## config.mk

```make
export PLATFORM = ihp-sg13g2
export DESIGN_NAME = regfile_write_arbiter
export DESIGN_NICKNAME = d
export VERILOG_FILES = /design/src/rtl/regfile_write_arbiter.sv
export SDC_FILE = /design/constraint.sdc
export NUM_CORES = 1
export LEC_CHECK = 0
export BUFFER_PORTS_ARGS = -buffer_cell sg13g2_buf_4
export CAP_MARGIN = 40
export CORE_MARGIN = 25
export CORE_UTILIZATION = 45
export DETAILED_ROUTE_END_ITERATION = 16
export HOLD_SLACK_MARGIN = 0.08
export PLACE_DENSITY = 0.78
export SLEW_MARGIN = 10
export SYNTH_ARGS = -nofsm -noshare
export SYNTH_HDL_FRONTEND = slang
export SYNTH_SLANG_ARGS = --single-unit
```

## constraint.sdc

```tcl
create_clock -name clk -period 1.46 [get_ports clk]
set_input_delay 0.073 -clock clk [delete_from_list [all_inputs] [get_ports clk]]
set_output_delay 0.073 -clock clk [all_outputs]
set_load 0.02 [all_outputs]
```

## src/rtl/regfile_write_arbiter.sv

```systemverilog
// Register-file write-port arbiter: round-robin valid/ready grant among NREQ
// requesters, plus a clear sequence that zeroes NREGS registers after reset or on init_req.
module regfile_write_arbiter #(
  parameter int unsigned NREQ   = 3,
  parameter int unsigned DATA_W = 16,
  parameter int unsigned ADDR_W = 3,
  parameter int unsigned NREGS  = 8
) (
  input  logic                   clk,
  input  logic                   rst,
  input  logic                   init_req,
  input  logic [NREQ-1:0]        req_valid,
  input  logic [NREQ*ADDR_W-1:0] req_addr,
  input  logic [NREQ*DATA_W-1:0] req_data,
  output logic [NREQ-1:0]        req_ready,
  output logic                   rf_regwrite,
  output logic [ADDR_W-1:0]      rf_writereg,
  output logic [DATA_W-1:0]      rf_writedata,
  output logic [1:0]             grant_id,
  output logic                   init_done
);

  typedef enum logic {ST_INIT, ST_RUN} state_t;

  state_t            r_state;
  logic [ADDR_W-1:0] r_clr_cnt;
  logic [1:0]        r_rr_ptr;

  logic [2:0]        w_sum;
  logic [1:0]        w_idx;
  logic [1:0]        w_gidx;
  logic              w_found;
  logic              w_accept;
  logic [NREQ-1:0]   w_grant;

  // Walk the requesters starting at r_rr_ptr, wrapping mod NREQ; first valid wins.
  always_comb begin
    w_sum   = '0;
    w_idx   = '0;
    w_gidx  = '0;
    w_found = 1'b0;
    for (int unsigned k = 0; k < NREQ; k++) begin
      w_sum = {1'b0, r_rr_ptr} + 3'(k);
      if (w_sum >= 3'(NREQ)) w_sum = w_sum - 3'(NREQ);
      w_idx = w_sum[1:0];
      if (!w_found && req_valid[w_idx]) begin
        w_found = 1'b1;
        w_gidx  = w_idx;
      end
    end
    w_grant = '0;
    if (w_found) w_grant[w_gidx] = 1'b1;
    w_accept  = rst && (r_state == ST_RUN) && w_found;
    req_ready = w_accept ? w_grant : '0;
  end

  always_ff @(posedge clk or negedge rst) begin
    if (!rst) begin
      r_state      <= ST_INIT;
      r_clr_cnt    <= '0;
      r_rr_ptr     <= '0;
      rf_regwrite  <= 1'b0;
      rf_writereg  <= '0;
      rf_writedata <= '0;
      grant_id     <= '0;
      init_done    <= 1'b0;
    end else begin
      case (r_state)
        ST_INIT: begin
          init_done    <= 1'b0;
          rf_writedata <= '0;
          if (init_req) begin
            rf_regwrite <= 1'b0;
            r_clr_cnt   <= '0;
          end else begin
            rf_regwrite <= 1'b1;
            rf_writereg <= r_clr_cnt;
            if (r_clr_cnt == ADDR_W'(NREGS - 1)) begin
              r_state   <= ST_RUN;
              r_clr_cnt <= '0;
            end else begin
              r_clr_cnt <= r_clr_cnt + 1'b1;
            end
          end
        end
        ST_RUN: begin
          rf_regwrite <= w_accept;
          if (w_accept) begin
            rf_writereg  <= req_addr[w_gidx*ADDR_W +: ADDR_W];
            rf_writedata <= req_data[w_gidx*DATA_W +: DATA_W];
            grant_id     <= w_gidx;
            r_rr_ptr     <= (w_gidx == 2'(NREQ - 1)) ? 2'd0 : w_gidx + 2'd1;
          end
          // An accept in the same cycle still issues; the clears follow it.
          if (init_req) begin
            r_state   <= ST_INIT;
            r_clr_cnt <= '0;
            init_done <= 1'b0;
          end else begin
            init_done <= 1'b1;
          end
        end
        default: r_state <= ST_INIT;
      endcase
    end
  end

endmodule

```

# Word-level counts from Yosys, hierarchy flattened
# Index checks and enable logic that the tools add are counted.
op_classes:
  multipliers: 1
  add_sub_neg: 7
  reduce_logical: 9
  magnitude_cmp: 8
  n_shift: 2
  n_eq_ne: 5
  n_bitwise: 1
  muxes: 35
op_table:
  columns: ["cell", "count"]
  rows:
  - ["48-bit by 7-bit variable part select with 16-bit output", 1]
  - ["16-bit one-hot mux with 2 select lines", 1]
  - ["3-bit 2-to-1 mux", 7]
  - ["16-bit 2-to-1 mux", 1]
  - ["2-bit 2-to-1 mux", 7]
  - ["2-bit by 3-bit < comparator with 1-bit output (second input constant)", 4]
  - ["3-bit one-hot mux with 2 select lines", 2]
  - ["1-bit 2-to-1 mux", 10]
  - ["9-bit by 5-bit variable part select with 3-bit output", 1]
  - ["1-bit binary-select mux with 2-bit select", 3]
  - ["3-bit by 2-bit greater-or-equal comparator with 1-bit output (second input constant)", 2]
  - ["1-bit one-hot mux with 2 select lines", 3]
  - ["2-bit subtractor (second input constant)", 3]
  - ["1-bit logical AND", 5]
  - ["2-bit by 2-bit multiplier with 4-bit output (second input constant)", 1]
  - ["2-bit != test (second input constant)", 2]
  - ["2-bit AND reduction", 2]
  - ["2-bit by 1-bit adder with 3-bit output (second input constant)", 1]
  - ["2-bit by 2-bit adder with 3-bit output (second input constant)", 1]
  - ["3-bit by 1-bit adder with 3-bit output (second input constant)", 1]
  - ["3-bit == test (second input constant)", 1]
  - ["2-bit by 1-bit adder with 2-bit output (second input constant)", 1]
  - ["1-bit demux with 2-bit select", 1]
  - ["2-bit == test (second input constant)", 1]
  - ["other kinds (5)", 6]
word_totals:
  ff_bits: 29
  elab_cells: 76
  out_inout_bits: 26
  input_bits: 63

# Depth between registers and ports, before layout
# Gate-level depths: netlist (run 1).
depth:
  word_depth: 17
  depth_mapped: 7
  ltp_nobuf: 5

# Worst setup path after synthesis (run 1)
# No wires, ideal clock.
synth_path:
  path_kind: "flip-flop to flip-flop"
  from: "reg r_rr_ptr[0]"
  to: "reg grant_id[0]"
  required_time_ns: 1.342
  path_stages_with_launch: 7
  setup_ns: 0.118
  path_slack_ns: 0.425
  arrival_time_ns: 0.916
  n_path_buf: 1
  synth_period_minus_slack_ns: 1.035
  cell_sequence: "dfrbpq_1 > nor2b_1 > o21ai_1 > nand2_2 > buf_4 > nor2_1 > a21o_1"
synth_between:
  elab_chain_len: 13
  elab_cells_between_ends: 29
  classes_between: "add/sub (5); order compare (3); mux (15); reduce/logical (6)"
synth_lines:
  columns: ["element", "line_no", "source"]
  rows:
  - ["from (decl)", "27", "logic [1:0] r_rr_ptr;"]
  - ["from (signal assigned)", "92", "r_rr_ptr <= (w_gidx == 2'(NREQ - 1)) ? 2'd0 : w_gidx + 2'd1;"]
  - ["branches (longest 13 deep; another with 2-bit by 1-bit adder with 3-bit output)", null, null]
  - ["to (signal assigned)", "91", "grant_id <= w_gidx;"]
  - ["to (decl)", "19", "output logic [1:0] grant_id,"]
# Parallel ways; which one is timed is not known. The select of a mux whose other input is x is not followed.
# A chain may end at the register's enable or synchronous reset.

==> results of run 1 <==
-- worst max-delay path: stages (launching register included) --
cell and delay, ns:
dfrbpq_1 0.24, nand2b_1 0.10, a21oi_1 0.07, o21ai_1 0.22, and2_1 0.22, and2_1 0.12
buf_4 0.10
-- sequential cells by signal, summed over array words and instances (netlist names) --
signal	flops
grant_id	2
init_done	1
r_clr_cnt	3
r_rr_ptr	1
r_state	1
rf_regwrite	1
rf_writedata	16
rf_writereg	3
-- per-layer routing --
layer	global-route usage [%]	up-vias	part of all wire (%)
Metal1	-	817	-
Metal2	14.5	681	46
Metal3	12.5	28	52
Metal4	0	4	0.99
Metal5	0	-	0.41
-- stage by stage --
step	hold slack [ns]	worst slack (ns)
floorplan	0.126	0.425
global placement	0.224	0.220
detailed placement	0.225	0.182
CTS	0.105	0.115
global route	0.108	0.0292
finish	0.114	0.124
-- worst max path at each step --
stage / endpoint / cells past startpoint
detailed placement: rf_writedata[1] / 6
floorplan: grant_id[0] / 6
global placement: rf_writedata[14] / 6
finish: req_ready[0] / 6
CTS: req_ready[0] / 6
global route: req_ready[0] / 6
-- cell families (layout without fill, tap and decap cells) --
| logic type | count (synthesis) | after routing | synth area share (%) |
|---|---|---|---|
| simple gates | 62 | 62 | 17.5 |
| compound gates | 49 | 49 | 19.0 |
| flops | 28 | 28 | 48.2 |
| mux | 16 | 16 | 10.2 |
| buf+inv | 14 | 117 | 4.14 |
| xor+xnor | 2 | 2 | 1.02 |
-- layout make-up --
cell class | instances | area share [%]
flip-flops and latches | 28 | 32.0
inverters | 4 | 0.508
multi-input cells | 129 | 31.7
repair buffers | 108 | 34.1
clock buffers | 5 | 1.69
-- where the power goes --
part	switching (W)	internal, W
logic	0.000100	0.000169
clock network	0.000163	0.000127
registers	0.0000173	0.00107
-- layout by cell type (no fill, tap or decap), types with 3 or more instances in the layout --
master | Yosys | routed
a22oi_1 | 3 | 3
nor2_1 | 7 | 7
buf_1 | 3 | 14
buf_4 | 2 | 93
nand2b_1 | 5 | 5
nand2_1 | 33 | 33
and2_1 | 7 | 7
mux2_1 | 16 | 16
dfrbpq_1 | 28 | 28
dlygate4sd3_1 | 0 | 4
nor2b_1 | 3 | 3
a21o_1 | 19 | 19
o21ai_1 | 21 | 21
inv_1 | 4 | 4
a221oi_1 | 3 | 3
==> impl_metrics.tcl, run 1 <==
set metrics [dict create \
    ios 89 \
    ant_nets 0 \
    cts_tree "built" \
    viasPerCell 5.58 \
    synthMostInstantiatedCell "nand2_1" \
    seqCellArea_um2 1370 \
    leakagePower_nw 137 \
    fin_tns_setup_ns 0 \
    antenna_found_initial 0 \
    die-height_um 130 \
    wl_mm 8.01 \
    crit_arrival_ns 1.26 \
    netlist_area_um2 2850 \
    period_minus_slack_ns 1.34 \
    grt_pass1_wl_mm 11.9 \
    setup_viol 0 \
    routabilityCongestion 0.575 \
    n_antenna_cell 0 \
    grt_max_degree 9 \
    slew_headroom_pct 90.5 \
    synth_top_area_cell "dfrbpq_1" \
    worst_setup_path_end_kind "output pin" \
    fp.dieW_um 130 \
    max_cap_violations 0 \
    wl_metal4_um 79 \
    cts-root-buf "buf_4" \
    ir_drop_uv 7180 \
    grt_overflow 0 \
    fin_skew_ns 0.00364 \
    rsz0062_at_grt "false" \
    start_util_pct 47.9 \
    htree_levels 2 \
    hold_depth 4 \
    synth_common_cells "nand2_1 (33), dfrbpq_1 (28), o21ai_1 (21), a21o_1 (19), mux2_1 (16)" \
    synthTopCellsByArea "dfrbpq_1 (48%), mux2_1 (10%), a21o_1 (8.5%), nand2_1 (8.4%), o21ai_1 (6.7%)" \
    dp_cells 265 \
    firstDrtPassIters 4 \
    r2r_start "grant_id[0]" \
    insertion_delay_ns 0.20 \
    synthToLayoutAreaGrowth_pct 50.5 \
    cp-start-kind "flip-flop" \
    drv_fanout 0 \
    dr_total_vias 1530 \
    cp.required_ns 1.39 \
    critPathKind "flip-flop to output pin" \
    postSynthAreaPerCell_um2 16.7 \
    routed-wl-metal3_mm 4.21 \
    powerDensity_nw_per_um2 384 \
    die-area_um2 16800 \
    synth_cell_types 25 \
    final_area_um2 4290 \
    cts_buffer_depth 2 \
    drive_gt1_share_pct 35.4 \
    nets 339 \
    cts_setup_buffers 0 \
    wl_metal2_mm 3.69 \
    final-hold-violation-count 0 \
    synth_top_area_share_pct 48.2 \
    grt_usage_pct 6.70 \
    worstMarginPinSlew_ns 0.239 \
    fin_util_pct 72.0 \
    synth_warnings 1 \
    synthCells 171 \
    place_hpwl_mm 6.68 \
    route.detailed.drc 0 \
    p_total_w 0.00165 \
    outcome "complete, no violations" \
    timing.rr.end "rf_writedata[1]" \
    synth_seq_area_share_pct 48.2 \
    min_from "req_data[34]" \
    synth_seq_cells 28 \
    ys.flop_type "dfrbpq_1" \
    path_clk_slew_ns 0.05 \
    syn_nets 234 \
    maxSlewViolCount 0 \
    cts_sinks 28 \
    postPlaceCellArea_um2 4150 \
    coreArea_um2 5950 \
    wl_per_cell_um 29.2 \
    max_freq_mhz 748 \
    hold_end "rf_writedata[2]" \
    r2r_cells 6 \
    hold_path.class "input port to flip-flop" \
    portBuffers 88 \
    drt_iter0_drc 60 \
    cts_buffers 5 \
    path_max_fanout 6 \
    period_share_pct 91.5 \
    holdBufCountCts 4 \
    stdcell_count 274 \
    fillers 300 \
    r2r_slack_ns 0.16 \
    cts-resized-gates 0 \
    grt_pass1_vias 1685 \
    crit_start "grant_id[0]" \
    multi_input_area_um2 1360 \
    rows 20 \
    taps 0 \
]
(Power assumes the default switching activity.)
==> run 2: changes to the inputs <==
--- a/config.mk
+++ b/config.mk
@@ -5,13 +5,12 @@
 export SDC_FILE = /design/constraint.sdc
 export NUM_CORES = 1
 export LEC_CHECK = 0
-export BUFFER_PORTS_ARGS = -buffer_cell sg13g2_buf_4
 export CAP_MARGIN = 40
 export CORE_MARGIN = 25
 export CORE_UTILIZATION = 45
 export DETAILED_ROUTE_END_ITERATION = 16
+export DONT_BUFFER_PORTS = 1
 export HOLD_SLACK_MARGIN = 0.08
-export PLACE_DENSITY = 0.78
 export SLEW_MARGIN = 10
 export SYNTH_ARGS = -nofsm -noshare
 export SYNTH_HDL_FRONTEND = slang
==> impl_metrics.tcl, run 2 (same netlist as run 1, synthesis figures left out) <==
set metrics [dict create \
    outcome "complete, no violations" \
    rows 20 \
    cp.required_ns 1.39 \
    fin_tns_setup_ns 0 \
    portBuffers 0 \
    fin_skew_ns 0.00488 \
    firstDrtPassIters 4 \
    antenna_found_initial 0 \
    postPlaceCellArea_um2 2860 \
    leakagePower_nw 180 \
    p_total_w 0.00157 \
    routed-wl-metal3_mm 3.27 \
    period_share_pct 92.2 \
    cts_sinks 28 \
    critPathKind "flip-flop to output pin" \
    final-hold-violation-count 0 \
    timing.hold.ws_ns 0.0978 \
    cts_buffer_depth 2 \
    grt_usage_pct 5.98 \
    final_cell_mix "nand2_1 (33), dfrbpq_1 (28), dlygate4sd3_1 (24)" \
    cts_setup_buffers 0 \
    die-height_um 130 \
    wl_per_cell_um 36.4 \
    start_util_pct 47.9 \
    drt_iter0_drc 73 \
    worstMarginPinSlew_ns 0.244 \
    grt_pass1_wl_mm 10.4 \
    die-area_um2 16800 \
    cts_buffers 5 \
    viasPerCell 6.51 \
    path_clk_slew_ns 0.05 \
    synthToLayoutAreaGrowth_pct 18.1 \
    coreArea_um2 5950 \
    largest_reg_flops 16 \
    period_minus_slack_ns 1.35 \
    drive_gt1_share_pct 3.81 \
    routabilityCongestion 0.579 \
    maxSlewViolCount 0 \
    fp.dieW_um 130 \
    powerDensity_nw_per_um2 466 \
    dr_total_vias 1368 \
    htree_levels 2 \
    max_freq_mhz 743 \
    wl_metal2_mm 4.19 \
    wl_mm 7.64 \
    max_cap_violations 0 \
    ir_drop_uv 3080 \
    reg.largest.list "rf_writedata: 16 flops, r_clr_cnt: 3 flops, rf_writereg: 3 flops" \
    grt_max_degree 29 \
    cp-start-kind "flip-flop" \
    final_common_cell "nand2_1" \
    rsz0062_at_grt "false" \
    wl_metal4_um 177 \
    ant_nets 0 \
    cts-root-buf "buf_4" \
    crit_arrival_ns 1.27 \
    ios 89 \
    n_antenna_cell 0 \
    hold_path.class "input port to flip-flop" \
    insertion_delay_ns 0.20 \
    path_max_fanout 6 \
    setup_viol 0 \
    final_area_um2 3360 \
    nets 275 \
    largest-register "rf_writedata" \
    route.detailed.drc 0 \
    taps 0 \
    place_hpwl_mm 5.90 \
    grt_overflow 0 \
    grt_pass1_vias 1370 \
    cts_tree "built" \
    worst_setup_path_end_kind "output pin" \
    slew_headroom_pct 90.3 \
    drv_fanout 0 \
]
[run 2: cell count changes in the layout (fill, tap and decap cells not counted)]
| cell | before | now |
|---|---|---|
| buf_1 | 14 | 19 |
| dlygate4sd3_1 | 4 | 24 |
| buf_4 | 93 | 5 |
| buf_2 | 2 | 1 |
[run 2: worst max-delay path, cell delays in order, from the launching register on]
cell and delay [ns]:
dfrbpq_1 0.26, nand2b_1 0.11, a21oi_1 0.09, o21ai_1 0.08, buf_1 0.13, nor2_1 0.21
buf_1 0.19
[run 2: repair_timing]
action,CTS,global route
hold endpoints to repair,52,0
endpoints found under the setup margin,0,1
hold buffers,24,0
gates resized for setup,0,1
[run 2: final cells by class]
class | count | area (µm²)
Sequential cell | 28 | 1370
Timing Repair Buffer | 44 | 539
Clock buffer | 5 | 72.6
Inverter | 4 | 21.8
Multi-Input combinational cell | 129 | 1360
Fill cell | 334 | 2590
[run 2: routing by layer]
layer	global-route usage, %	share of wire, %
Metal2	15.4	55
Metal3	9.20	43
Metal4	0	2.3
Metal5	0	0
[run 2: path summary, 6_finish.rpt]
kind | startpoint | to | slack (ns) | cells after the start
worst min register to register | r_clr_cnt[0] | r_clr_cnt[0] | 0.34 | 2
worst max-delay path | grant_id[0] | req_ready[2] | 0.11 | 6
worst max register to register | grant_id[0] | rf_writedata[5] | 0.17 | 7
worst min-delay path | req_data[7] | rf_writedata[7] | 0.1 | 2
min in group asynchronous | rst | rf_writereg[2] | 0.47 | 2
max in group asynchronous | rst | rf_writedata[5] | 0.43 | 4
[run 2: report_power, final]
part           total (W)  internal [W]  switching (W)
registers        0.00110       0.00107      0.0000297
clock network   0.000291      0.000127       0.000164
logic           0.000176      0.000104      0.0000719
total            0.00157       0.00130       0.000266
[run 2: metrics by stage]
step	utilization, %	setup slack [ns]	cells
3_3_place_gp	48.1	0.242	176
2_1_floorplan	-	0.425	171
5_1_grt	56.5	0.0200	210
4_1_cts	55.9	0.0870	205
6_report	56.5	0.113	210
3_5_place_dp	48.1	0.192	176
